==> src/rtl/uart_cmd_ctrl_if.sv <==
// rtl/uart_cmd_ctrl_if.sv - command, register-bus and response signal bundle for uart_cmd_ctrl
interface uart_cmd_ctrl_if;
    logic        cmd_valid;
    logic        cmd_r;
    logic        cmd_w;
    logic        cmd_fail;
    logic [7:0]  cmd_addr;
    logic [31:0] cmd_data;
    logic        cmd_full;
    logic        overflow;

    logic        bus_req;
    logic        bus_we;
    logic [7:0]  bus_addr;
    logic [31:0] bus_wdata;
    logic        bus_ack;
    logic [31:0] bus_rdata;

    logic        rsp_valid;
    logic        rsp_ready;
    logic [1:0]  rsp_status;
    logic [31:0] rsp_data;

    // Controller view
    modport slave (
        input  cmd_valid, cmd_r, cmd_w, cmd_fail, cmd_addr, cmd_data,
        input  bus_ack, bus_rdata, rsp_ready,
        output cmd_full, overflow, bus_req, bus_we, bus_addr, bus_wdata,
        output rsp_valid, rsp_status, rsp_data
    );

    // Decoder / register bus / transmitter view
    modport master (
        output cmd_valid, cmd_r, cmd_w, cmd_fail, cmd_addr, cmd_data,
        output bus_ack, bus_rdata, rsp_ready,
        input  cmd_full, overflow, bus_req, bus_we, bus_addr, bus_wdata,
        input  rsp_valid, rsp_status, rsp_data
    );
endinterface

==> src/rtl/uart_cmd_ctrl.sv <==
// rtl/uart_cmd_ctrl.sv - command queue + IDLE/ISSUE/RESP bus sequencer; UART_CTRL_TIMEOUT_EN adds an ack timeout
module uart_cmd_ctrl #(
    parameter int FIFO_DEPTH  = 4,
    parameter int TIMEOUT_CYC = 255
) (
    input  logic            clk,
    input  logic            rst,
    uart_cmd_ctrl_if.slave  io
);
    localparam int PTR_W = (FIFO_DEPTH > 1) ? $clog2(FIFO_DEPTH) : 1;
    localparam int CNT_W = $clog2(FIFO_DEPTH + 1);
    localparam int ENT_W = 43;

    // Reject configurations the pointer arithmetic and 8-bit timeout counter cannot support
    if (FIFO_DEPTH < 2 || FIFO_DEPTH > 16 || (FIFO_DEPTH & (FIFO_DEPTH - 1)) != 0 ||
        TIMEOUT_CYC < 1 || TIMEOUT_CYC > 255) begin : g_bad_cfg
        $error("uart_cmd_ctrl: FIFO_DEPTH or TIMEOUT_CYC out of range");
    end

    typedef enum logic [1:0] {IDLE, ISSUE, RESP} state_t;

    logic [ENT_W-1:0] mem_q [FIFO_DEPTH];
    logic [ENT_W-1:0] mem_d [FIFO_DEPTH];
    logic [PTR_W-1:0] wr_ptr_q, wr_ptr_d, rd_ptr_q, rd_ptr_d;
    logic [CNT_W-1:0] count_q, count_d;
    state_t           state_q, state_d;
    logic             bus_req_q, bus_req_d, bus_we_q, bus_we_d;
    logic [7:0]       bus_addr_q, bus_addr_d;
    logic [31:0]      bus_wdata_q, bus_wdata_d;
    logic             rsp_valid_q, rsp_valid_d;
    logic [1:0]       rsp_status_q, rsp_status_d;
    logic [31:0]      rsp_data_q, rsp_data_d;
`ifdef UART_CTRL_TIMEOUT_EN
    logic [7:0]       tmo_q, tmo_d;
`endif

    logic             full, push, pop;
    logic [ENT_W-1:0] head;

    assign full = (count_q == CNT_W'(FIFO_DEPTH));
    // A full queue drops the command even if the FSM pops this same cycle
    assign push = io.cmd_valid && !full;
    assign head = mem_q[rd_ptr_q];

    assign io.cmd_full   = full;
    assign io.overflow   = io.cmd_valid && full;
    assign io.bus_req    = bus_req_q;
    assign io.bus_we     = bus_we_q;
    assign io.bus_addr   = bus_addr_q;
    assign io.bus_wdata  = bus_wdata_q;
    assign io.rsp_valid  = rsp_valid_q;
    assign io.rsp_status = rsp_status_q;
    assign io.rsp_data   = rsp_data_q;

    // Queue storage, pointers (wrap by power-of-two overflow) and occupancy
    always_comb begin
        mem_d    = mem_q;
        wr_ptr_d = wr_ptr_q;
        rd_ptr_d = rd_ptr_q;
        if (push) begin
            mem_d[wr_ptr_q] = {io.cmd_r, io.cmd_w, io.cmd_fail, io.cmd_addr, io.cmd_data};
            wr_ptr_d        = wr_ptr_q + PTR_W'(1);
        end
        if (pop) begin
            rd_ptr_d = rd_ptr_q + PTR_W'(1);
        end
        count_d = count_q + {{(CNT_W-1){1'b0}}, push} - {{(CNT_W-1){1'b0}}, pop};
    end

    // Sequencer: pop a command, run the bus access, then hold the response until taken
    always_comb begin
        state_d      = state_q;
        pop          = 1'b0;
        bus_req_d    = bus_req_q;
        bus_we_d     = bus_we_q;
        bus_addr_d   = bus_addr_q;
        bus_wdata_d  = bus_wdata_q;
        rsp_valid_d  = rsp_valid_q;
        rsp_status_d = rsp_status_q;
        rsp_data_d   = rsp_data_q;
`ifdef UART_CTRL_TIMEOUT_EN
        tmo_d        = tmo_q;
`endif
        case (state_q)
            IDLE: begin
                if (count_q != '0) begin
                    pop = 1'b1;
                    // Exactly one of R/W with no decode failure is a legal bus command
                    if (!head[40] && (head[42] ^ head[41])) begin
                        state_d     = ISSUE;
                        bus_req_d   = 1'b1;
                        bus_we_d    = head[41];
                        bus_addr_d  = head[39:32];
                        bus_wdata_d = head[31:0];
`ifdef UART_CTRL_TIMEOUT_EN
                        tmo_d       = 8'd0;
`endif
                    end else begin
                        state_d      = RESP;
                        rsp_valid_d  = 1'b1;
                        rsp_status_d = 2'b10;
                        rsp_data_d   = 32'd0;
                    end
                end
            end
            ISSUE: begin
`ifdef UART_CTRL_TIMEOUT_EN
                tmo_d = tmo_q + 8'd1;
`endif
                // Ack wins over a timeout landing on the same cycle
                if (io.bus_ack) begin
                    state_d      = RESP;
                    bus_req_d    = 1'b0;
                    rsp_valid_d  = 1'b1;
                    rsp_status_d = bus_we_q ? 2'b00 : 2'b01;
                    rsp_data_d   = bus_we_q ? 32'd0 : io.bus_rdata;
                end
`ifdef UART_CTRL_TIMEOUT_EN
                else if (tmo_d == 8'(TIMEOUT_CYC)) begin
                    state_d      = RESP;
                    bus_req_d    = 1'b0;
                    rsp_valid_d  = 1'b1;
                    rsp_status_d = 2'b11;
                    rsp_data_d   = 32'd0;
                    tmo_d        = 8'd0;
                end
`endif
            end
            RESP: begin
                if (io.rsp_ready) begin
                    state_d     = IDLE;
                    rsp_valid_d = 1'b0;
                end
            end
            default: state_d = IDLE;
        endcase
    end

    // State register; reset aborts any transaction and empties the queue
    always_ff @(posedge clk or posedge rst) begin
        if (rst) begin
            for (int i = 0; i < FIFO_DEPTH; i++) begin
                mem_q[i] <= '0;
            end
            wr_ptr_q     <= '0;
            rd_ptr_q     <= '0;
            count_q      <= '0;
            state_q      <= IDLE;
            bus_req_q    <= 1'b0;
            bus_we_q     <= 1'b0;
            bus_addr_q   <= 8'd0;
            bus_wdata_q  <= 32'd0;
            rsp_valid_q  <= 1'b0;
            rsp_status_q <= 2'b00;
            rsp_data_q   <= 32'd0;
`ifdef UART_CTRL_TIMEOUT_EN
            tmo_q        <= 8'd0;
`endif
        end else begin
            mem_q        <= mem_d;
            wr_ptr_q     <= wr_ptr_d;
            rd_ptr_q     <= rd_ptr_d;
            count_q      <= count_d;
            state_q      <= state_d;
            bus_req_q    <= bus_req_d;
            bus_we_q     <= bus_we_d;
            bus_addr_q   <= bus_addr_d;
            bus_wdata_q  <= bus_wdata_d;
            rsp_valid_q  <= rsp_valid_d;
            rsp_status_q <= rsp_status_d;
            rsp_data_q   <= rsp_data_d;
`ifdef UART_CTRL_TIMEOUT_EN
            tmo_q        <= tmo_d;
`endif
        end
    end
endmodule

==> src/flat_wrapper.sv <==
// flat-port wrapper written by rule: the top's interface ports become plain ports
module uart_cmd_ctrl_flat 
#(
    parameter int FIFO_DEPTH  = 4,
    parameter int TIMEOUT_CYC = 255
)
  (clk, rst, io_cmd_valid, io_cmd_r, io_cmd_w, io_cmd_fail, io_cmd_addr, io_cmd_data, io_bus_ack, io_bus_rdata, io_rsp_ready, io_cmd_full, io_overflow, io_bus_req, io_bus_we, io_bus_addr, io_bus_wdata, io_rsp_valid, io_rsp_status, io_rsp_data);
  uart_cmd_ctrl_if io_i ();
  input  logic clk;
  input  logic rst;
  input wire logic [$bits(io_i.cmd_valid)-1:0] io_cmd_valid;
  input wire logic [$bits(io_i.cmd_r)-1:0] io_cmd_r;
  input wire logic [$bits(io_i.cmd_w)-1:0] io_cmd_w;
  input wire logic [$bits(io_i.cmd_fail)-1:0] io_cmd_fail;
  input wire logic [$bits(io_i.cmd_addr)-1:0] io_cmd_addr;
  input wire logic [$bits(io_i.cmd_data)-1:0] io_cmd_data;
  input wire logic [$bits(io_i.bus_ack)-1:0] io_bus_ack;
  input wire logic [$bits(io_i.bus_rdata)-1:0] io_bus_rdata;
  input wire logic [$bits(io_i.rsp_ready)-1:0] io_rsp_ready;
  output wire logic [$bits(io_i.cmd_full)-1:0] io_cmd_full;
  output wire logic [$bits(io_i.overflow)-1:0] io_overflow;
  output wire logic [$bits(io_i.bus_req)-1:0] io_bus_req;
  output wire logic [$bits(io_i.bus_we)-1:0] io_bus_we;
  output wire logic [$bits(io_i.bus_addr)-1:0] io_bus_addr;
  output wire logic [$bits(io_i.bus_wdata)-1:0] io_bus_wdata;
  output wire logic [$bits(io_i.rsp_valid)-1:0] io_rsp_valid;
  output wire logic [$bits(io_i.rsp_status)-1:0] io_rsp_status;
  output wire logic [$bits(io_i.rsp_data)-1:0] io_rsp_data;
  assign io_i.cmd_valid = io_cmd_valid;
  assign io_i.cmd_r = io_cmd_r;
  assign io_i.cmd_w = io_cmd_w;
  assign io_i.cmd_fail = io_cmd_fail;
  assign io_i.cmd_addr = io_cmd_addr;
  assign io_i.cmd_data = io_cmd_data;
  assign io_i.bus_ack = io_bus_ack;
  assign io_i.bus_rdata = io_bus_rdata;
  assign io_i.rsp_ready = io_rsp_ready;
  assign io_cmd_full = io_i.cmd_full;
  assign io_overflow = io_i.overflow;
  assign io_bus_req = io_i.bus_req;
  assign io_bus_we = io_i.bus_we;
  assign io_bus_addr = io_i.bus_addr;
  assign io_bus_wdata = io_i.bus_wdata;
  assign io_rsp_valid = io_i.rsp_valid;
  assign io_rsp_status = io_i.rsp_status;
  assign io_rsp_data = io_i.rsp_data;
  uart_cmd_ctrl #(.FIFO_DEPTH(FIFO_DEPTH), .TIMEOUT_CYC(TIMEOUT_CYC)) u_core (.clk(clk), .rst(rst), .io(io_i));
endmodule
==> config.mk <==
export PLATFORM = ihp-sg13g2
export DESIGN_NAME = uart_cmd_ctrl_flat
export DESIGN_NICKNAME = d
export VERILOG_FILES = /design/src/rtl/uart_cmd_ctrl_if.sv /design/src/rtl/uart_cmd_ctrl.sv /design/src/flat_wrapper.sv
export SDC_FILE = /design/constraint.sdc
export NUM_CORES = 1
export LEC_CHECK = 0
export BUFFER_PORTS_ARGS = -buffer_cell sg13g2_buf_2
export CAP_MARGIN = 5
export CELL_PAD_IN_SITES_DETAIL_PLACEMENT = 1
export CELL_PAD_IN_SITES_GLOBAL_PLACEMENT = 1
export CORE_UTILIZATION = 40
export DETAILED_ROUTE_END_ITERATION = 8
export GPL_ROUTABILITY_DRIVEN = 0
export PLACE_DENSITY_LB_ADDON = 0.1
export SETUP_SLACK_MARGIN = 0.2
export SLEW_MARGIN = 20
export SYNTH_ARGS = -nofsm -noshare
export SYNTH_HDL_FRONTEND = slang
export SYNTH_SLANG_ARGS = --single-unit
==> constraint.sdc <==
create_clock -name clk -period 7 [get_ports clk]
set_clock_uncertainty 0.15 [all_clocks]
set_input_delay 1.05 -clock clk [delete_from_list [all_inputs] [get_ports clk]]
set_output_delay 1.05 -clock clk [all_outputs]
set_load 0.02 [all_outputs]
==> flow_summary.toml, run 1 <==
[sta]
maxSlewViolCount = 0
setup_viol = 0
hold_violations = 0
fin_crit_ps = 3217
slew-limit-headroom_pct = 59.92
drv_fanout = 0
max_slew.worst_pin.slew_ps = 1005
finalSetupTns_ps = 0
rsz0062_at_grt = "false"
period_share_pct = 45.95
max_freq_mhz = 310.9

[die]
die_h_um = 259.4
die_x_um = 259.4
ioPinCount = 159
core.rowCount = 58
num_tap_cells = 0
start_util_pct = 41.06
fp.coreArea_um2 = 49040
die_area_um2 = 67270

[critical_path]
critPathKind = "input pin to flip-flop"
r2r_cells = 7
crit_required_ps = 7040
cp-end-kind = "flip-flop"
r2r_slack_ps = 4290
path_cells = "buf_2 -> inv_1 -> nor4_1 -> buf_1 -> buf_1 -> buf_1 -> mux2_1"
crit_top_cell = "buf_1"
crit_fanout = 8
crit_slowest_cell = "nor4_1"
arrival_ps = 3250
start_kind = "input pin"
slowest_delay_ps = 820

[finish]
n_antenna_cell = 0
final_common_cell = "dfrbpq_1"
syn2layout_area_growth_pct = 17.56
layout.cells.non_filler = 979
drive_gt1_share_pct = 21.35
nFillCells = 2870
most-common-layout-cells = "dfrbpq_1, mux2_1, buf_2"
nets = 1053

[route]
routed_wl_um = 38210
dr_wl_metal3_um = 17640
wire_per_inst_um = 39.03
drt-initial-drc-count = 262
via_per_inst = 6.723
wl_metal4_um = 133
top_layer = "Metal4"
vias = 6582
dr.pass1.iters = 4
wl_metal2_um = 20430
drc = 0
ant_nets = 0

[clock_network]
cts_made_buffers = 42
post_cts_resized = 0
cts_tree = "done"
root_buffer = "buf_8"
hold_buffers = 0
htree_levels = 3
path_clk_slew_ps = 30
clk_latency_ps = 300
cts_sinks = 258
cts_setup_buffers = 0
cts_buffer_depth = 3

[global_route]
antenna_found_initial = 0
track_usage_pct = 7.431
grt_overflow = 0
grt_max_degree = 9
grt_pass1_wl_um = 58820
grt_pass1_vias = 7457

[place]
dp_hpwl_um = 28650
place_inst = 929
port_buffers = 158

[logic_synthesis]
synth_warnings = 1
synth-simple-area-share_pct = 2.703
synth-seq-cells = 258
ys.flop_type = "dfrbpq_1"
synthCells = 727
syn_area_um2 = 20140
synth-seq-area-share_pct = 62.77
synthMuxAreaShare_pct = 27.51
ys_types = 26
synth_xor_area_share_pct = 0.4325
syn_nets = 807
synth_comb_area_leader = "multiplexers"
syn-mean-instance-area_um2 = 27.70
synth-compound-area-share_pct = 2.316

[pwr]
leakagePower_nw = 1703
worst_ir_drop_vdd_uv = 3120
power_w = 0.006287
p_per_area_nw_per_um2 = 265.6

[hold_path]
hold_class = "flip-flop to flip-flop"
whs_path_depth = 2

[outcome]
run_status = "completed"

[job]
maxCapViolations = 0
power by group:
group          internal (W)  switching [W]
clock network      0.000941       0.000450
registers           0.00298       0.000248
logic              0.000960       0.000708
total               0.00488        0.00141
final timing paths:
check,startpoint,endpoint
max,io_cmd_valid,u_core.mem_q[163]
min,u_core.io.rsp_status[1],u_core.io.rsp_status[1]
max reg2reg,u_core.count_q[1],u_core.mem_q[163]
min reg2reg,u_core.io.rsp_status[1],u_core.io.rsp_status[1]
max in group asynchronous,rst,u_core.io.bus_wdata[9]
min in group asynchronous,rst,u_core.io.rsp_data[0]
cell type report:
type                       instances  area, um2  area share, %
sequential                       258      12640          53.39
multi-input combinational        380       6637          28.04
timing repair buffer             250       2101          8.876
clock buffer                      50       2072          8.753
inverter                          41      223.2         0.9427
cells by family after synthesis:
logic type,count (synthesis)
mux,258
flops,258
buf+inv,89
simple gates,66
compound gates,50
xor+xnor,6
layer usage:
layer,track usage [%],up-vias
Metal1,-,3352
Metal2,17.92,3210
Metal3,12.34,20
Metal4,0,0
Metal5,0,-
state kept, by name (all words and copies together) (netlist names):
name,count
u_core.count_q,3
u_core.io.bus_addr,8
u_core.io.bus_req,1
u_core.io.bus_wdata,32
u_core.io.bus_we,1
u_core.io.rsp_data,32
u_core.io.rsp_status,2
u_core.io.rsp_valid,1
u_core.mem_q,172
u_core.rd_ptr_q,2
u_core.state_q,2
u_core.wr_ptr_q,2
worst max-delay path: cells and delay by family:
kind / cells / cell delay (ps)
buffers and inverters: 5 / 1160
AND/OR/NAND/NOR: 1 / 820
multiplexers: 1 / 220
cells in the mapped netlist, types with 2 or more instances:
| cell | number | area [um2] |
|---|---|---|
| a21oi_1 | 6 | 54.43 |
| a221oi_1 | 2 | 29.03 |
| buf_1 | 12 | 87.09 |
| buf_16 | 5 | 226.8 |
| buf_2 | 25 | 226.8 |
| buf_4 | 5 | 72.58 |
| dfrbpq_1 | 258 | 12640 |
| inv_1 | 41 | 223.2 |
| mux2_1 | 215 | 3901 |
| mux4_1 | 43 | 1638 |
| nand2_1 | 38 | 275.8 |
| nand3_1 | 3 | 27.22 |
| nand3b_1 | 3 | 38.10 |
| nor2_1 | 6 | 43.55 |
| nor2b_1 | 2 | 18.14 |
| nor3_1 | 6 | 54.43 |
| nor4_1 | 2 | 21.77 |
| o21ai_1 | 41 | 372.0 |
| or2_1 | 3 | 27.22 |
| xnor2_1 | 3 | 43.55 |
| xor2_1 | 3 | 43.55 |
through the flow:
| step | hold slack [ps] | setup WS, ps | util, % | instance area [um2] |
|---|---|---|---|---|
| 2_1_floorplan | 136.7 | 1234 | - | 20140 |
| 3_3_place_gp | 129.6 | 3420 | 44.05 | 21600 |
| 3_5_place_dp | 127.3 | 3380 | 44.05 | 21600 |
| 4_1_cts | 135.4 | 3716 | 48.27 | 23670 |
| 5_1_grt | 150.9 | 3534 | 48.27 | 23670 |
| 6_report | 136.3 | 3783 | 48.27 | 23670 |
Note: power is estimated with default switching activity, not from simulation.
==> inputs of run 2 (changes only) <==
Clock period 7 ns to 3.1 ns, I/O delays scaled along.
==> flow_summary.toml, run 2 (synthesized netlist as in run 1, its figures left out) <==
[sta]
maxSlewViolCount = 0
max_slew.worst_pin.slew_ps = 449.1
hold_violations = 0
fin_crit_ps = 2096
slew-limit-headroom_pct = 82.09
rsz0062_at_grt = "false"
period_share_pct = 67.61
drv_fanout = 0
max_freq_mhz = 477.1
setup_viol = 0
finalSetupTns_ps = 0

[pwr]
worst_ir_drop_vdd_uv = 5626
p_per_area_nw_per_um2 = 598.1
leakagePower_nw = 1697

[place]
dp_hpwl_um = 28500
port_buffers = 158

[clock_network]
post_cts_resized = 0
cts_tree = "done"
clk_latency_ps = 300
cts_sinks = 258
path_clk_slew_ps = 30
hold_buffers = 0
htree_levels = 3
cts_setup_buffers = 0
cts_made_buffers = 42
cts_buffer_depth = 3
root_buffer = "buf_8"

[finish]
final_common_cell = "dfrbpq_1"
drive_gt1_share_pct = 22.21
largest_reg_flops = 172
syn2layout_area_growth_pct = 17.95
n_antenna_cell = 0
postLayoutCoreUtil_pct = 48.43
top_register = "u_core.mem_q"
most-common-layout-cells = "dfrbpq_1, mux2_1, buf_2"
nets = 1060

[critical_path]
worst-path-buf-inv = 4
r2r_cells = 6
path_cells = "buf_1 -> buf_1 -> buf_1 -> buf_1 -> mux4_1 -> mux2_1"
crit_slowest_cell = "buf_1"
crit_required_ps = 3130
slowest_delay_ps = 350
start_kind = "flip-flop"
reg2reg_from = "u_core.rd_ptr_q[1]"
critPathKind = "flip-flop to flip-flop"
crit_fanout = 7
r2r_slack_ps = 1000
cp-end-kind = "flip-flop"
crit_family = "buffers and inverters"
r2r-end = "u_core.io.bus_addr[2]"
arrival_ps = 2120
crit_top_cell = "buf_1"

[route]
dr.pass1.iters = 4
wire_per_inst_um = 38.80
ant_nets = 0
drt-initial-drc-count = 209
vias = 6506
routed_wl_um = 38260
drc = 0
via_per_inst = 6.598

[die]
fp.coreArea_um2 = 49040
num_tap_cells = 0
start_util_pct = 41.06
ioPinCount = 159
die_h_um = 259.4
die_x_um = 259.4
core.rowCount = 58
die_area_um2 = 67270

[global_route]
grt_overflow = 0
grt_max_degree = 9
track_usage_pct = 7.453
grt_pass1_vias = 7664
antenna_found_initial = 0
grt_pass1_wl_um = 59080

[hold_path]
whs_path_depth = 2
min_from = "u_core.io.rsp_status[1]"
hold_end = "u_core.io.rsp_status[1]"
hold_class = "flip-flop to flip-flop"

[job]
maxCapViolations = 0

[outcome]
run_status = "completed"
==> run 2: changes by cell type in the layout (fill, tap and decap cells not counted), sizes merged <==
cell	before	now
buf	300	307
==> run 2: worst register-to-register path, stage delays in order (launching register included) <==
cell and delay, ps:
dfrbpq_1 210, buf_1 230, buf_1 290, buf_1 320, buf_1 350, mux4_1 320, mux2_1 110
==> run 2: worst max path at each step <==
stage                             startpoint                     to  slack, ps  cells past startpoint
after global routing      u_core.rd_ptr_q[1]  u_core.io.rsp_data[6]        850                      7
after CTS                 u_core.rd_ptr_q[1]  u_core.io.bus_addr[2]        960                      6
after detailed placement        io_cmd_valid       u_core.mem_q[73]        880                      7
after floorplan                          rst      u_core.count_q[0]       1140                      1
after global placement          io_cmd_valid       u_core.mem_q[67]        990                      7
final                     u_core.rd_ptr_q[1]  u_core.io.bus_addr[2]       1000                      6
==> run 2: power by group <==
part	total, W	switching [W]	internal [W]
clock	0.00314	0.00101	0.00213
sequential	0.00730	0.000579	0.00672
combinational	0.00377	0.00158	0.00219
==> run 2: layer usage <==
layer / vias to the layer above / track usage [%] / part of all wire (%) / routed length [um]
Metal5: - / 0 / 0 / 0
Metal4: 0 / 0 / 0.32 / 124
Metal3: 30 / 12.66 / 47 / 18020
Metal2: 3120 / 17.61 / 53 / 20110
Metal1: 3356 / - / - / -
==> run 2: layout make-up <==
cell class                 count  area (um2)
clock buffer                  50        2072
multi-input combinational    380        6637
fill                        2872       25290
inverter                      41       228.6
timing repair buffer         257        2174
sequential                   258       12640
==> run 2: through the flow <==
stage | setup slack (ps) | power (W) | instance area [um2] | hold WS, ps | std cells
after floorplan | 1144 | 0.01022 | 20140 | 136.7 | 727
after global placement | 994.8 | 0.01103 | 21680 | 129.6 | 936
after detailed placement | 879.7 | 0.01116 | 21680 | 128.8 | 936
after CTS | 955.3 | 0.01434 | 23750 | 137.7 | 986
after global routing | 845.2 | 0.01483 | 23750 | 141.3 | 986
final | 1004 | 0.01421 | 23750 | 136.0 | 986
==> inputs of run 3 (changes only) <==
Settings changed: ABC_AREA set to 1.
Clock period 3.1 ns to 2.1 ns, I/O delays scaled along.
==> flow_summary.toml, run 3 <==
[route]
via_per_inst = 5.961
drt-initial-drc-count = 366
dr.pass1.iters = 6
wl_metal4_um = 345
routed_wl_um = 45120
drc = 0
vias = 9597
dr_wl_metal3_um = 20900
ant_nets = 0
wire_per_inst_um = 28.02
wl_metal2_um = 23840

[logic_synthesis]
synth_warnings = 1
synth-compound-area-share_pct = 14.17
ys_types = 25
yosysMostFrequentCell = "nand2_1"
synth-simple-area-share_pct = 18.40
synth_comb_area_leader = "simple AND/OR/NAND/NOR gates"
syn_area_um2 = 21700
ys.flop_type = "dfrbpq_1"
synthTopCellsByCount = "nand2_1, o21ai_1, dfrbpq_1, inv_1, nand3_1"
synth_xor_area_share_pct = 0.5351
synth-seq-area-share_pct = 58.24
synth_area_leader_cell = "dfrbpq_1"
synthCells = 1307
syn-mean-instance-area_um2 = 16.60
yosys.area.top_type_share_pct = 58.24
syn_nets = 1387
synthTopCellsByArea = "dfrbpq_1, o21ai_1, nand2_1"
synthMuxAreaShare_pct = 0
synth-seq-cells = 258

[place]
port_buffers = 158
dp_hpwl_um = 34730

[critical_path]
r2r_slack_ps = 350
critPathKind = "flip-flop to flip-flop"
crit_required_ps = 2130
cp-end-kind = "flip-flop"
r2r_cells = 13
r2r-end = "u_core.io.bus_addr[2]"
start_kind = "flip-flop"
arrival_ps = 1780
reg2reg_from = "u_core.rd_ptr_q[0]"
crit_fanout = 8

[finish]
postLayoutCoreUtil_pct = 47.57
top_register = "u_core.mem_q"
most-common-layout-cells = "nand2_1, o21ai_1, dfrbpq_1"
nets = 1684
drive_gt1_share_pct = 16.71
final_common_cell = "nand2_1"
n_antenna_cell = 0
syn2layout_area_growth_pct = 17.44
largest_reg_flops = 172

[sta]
max_slew.worst_pin.slew_ps = 399.8
setup_viol = 0
rsz0062_at_grt = "false"
drv_fanout = 0
hold_violations = 0
maxSlewViolCount = 0
slew-limit-headroom_pct = 84.06
fin_crit_ps = 1750
period_share_pct = 83.35
max_freq_mhz = 571.3
finalSetupTns_ps = 0

[clock_network]
cts_made_buffers = 42
post_cts_resized = 0
cts_tree = "done"
root_buffer = "buf_8"
htree_levels = 3
clk_latency_ps = 300
path_clk_slew_ps = 30
cts_buffer_depth = 3
cts_sinks = 258

[die]
core.rowCount = 61
die_h_um = 267.9
start_util_pct = 40.51
die_x_um = 267.9
ioPinCount = 159
die_area_um2 = 71780
num_tap_cells = 0
fp.coreArea_um2 = 53570

[hold_path]
min_from = "io_bus_rdata[13]"
whs_path_depth = 3
hold_class = "input pin to flip-flop"
hold_end = "u_core.io.rsp_data[13]"

[global_route]
grt_pass1_wl_um = 70600
antenna_found_initial = 0
grt_max_degree = 9
grt_pass1_vias = 10630
grt_overflow = 0
track_usage_pct = 8.148

[outcome]
run_status = "completed"

[pwr]
p_per_area_nw_per_um2 = 805.4
leakagePower_nw = 1773
worst_ir_drop_vdd_uv = 17900

[job]
maxCapViolations = 0
[run 3: cell count changes after synthesis, sizes merged, moves of 4 or more]
| cell | delta |
|---|---|
| nor2 | +44 |
| mux2 | -215 |
| a21oi | +37 |
| inv | +60 |
| buf | +51 |
| nand2 | +317 |
| nand2b | +4 |
| o21ai | +255 |
| nor3 | -4 |
| mux4 | -43 |
| nand3 | +49 |
| nand4 | +32 |
[run 3: critical path, cell delays in order, from the launching register on]
cell	delay, ps
dfrbpq_1	180
buf_2	190
nand2_1	110
nand2_1	50
nor2b_1	40
nor2_1	70
nand2_1	70
nand2_2	50
nand2_2	70
inv_4	40
buf_1	180
buf_1	220
nand3_1	130
nand2_1	60
[run 3: area by class of cell]
class | count | area, um2
repair buffers | 352 | 2987
fillers | 3642 | 28080
clock buffers | 50 | 2072
inverters | 101 | 602.4
flip-flops and latches | 258 | 12640
multi-input cells | 849 | 7185
[run 3: where the power goes]
group / internal [W] / switching, W
registers: 0.00959 / 0.000733
clock network: 0.00314 / 0.00152
logic: 0.00196 / 0.00358
[run 3: how the worst max path moves through the flow]
stage | cells past startpoint | end | from
finish | 13 | u_core.io.bus_addr[2] | u_core.rd_ptr_q[0]
CTS | 14 | u_core.io.bus_wdata[20] | u_core.rd_ptr_q[0]
global placement | 10 | u_core.io.bus_addr[2] | u_core.rd_ptr_q[0]
floorplan | 1 | u_core.count_q[0] | rst
global route | 10 | u_core.io.bus_addr[2] | u_core.rd_ptr_q[0]
detailed placement | 14 | u_core.io.bus_wdata[25] | u_core.rd_ptr_q[0]
[run 3: metal layers]
layer	part of all wire, %	track usage [%]	vias up
Metal4	0.76	0	2
Metal1	-	-	5082
Metal2	53	19.31	4460
Metal5	0.062	0	-
Metal3	46	13.81	53
[run 3: per-stage QoR]
stage / worst slack, ps / total power, W / hold slack [ps] / area (um2) / std cells
6_report: 349.7 / 0.02052 / 37.49 / 25490 / 1610
5_1_grt: 203.4 / 0.02167 / 0.6677 / 25490 / 1610
4_1_cts: 332.0 / 0.02066 / 3.172 / 25440 / 1606
2_1_floorplan: 294.3 / 0.01438 / 116.8 / 21710 / 1307
3_3_place_gp: 411.8 / 0.01580 / 124.7 / 23370 / 1556
3_5_place_dp: 336.5 / 0.01596 / 127.6 / 23370 / 1556
[run 3: cell families after synthesis]
logic type / after synthesis
AOI/OAI and AO/OA: 339
and+or+nand+nor: 502
buffers and inverters: 200
DFF: 258
xor gates and xnor gates: 8
[run 3: what timing repair did]
| item | CTS | global route |
|---|---|---|
| setup endpoints to repair | 0 | 6 |
| hold endpoints to repair | 0 | 1 |
| hold buffers | 0 | 1 |
| setup buffers | 0 | 3 |
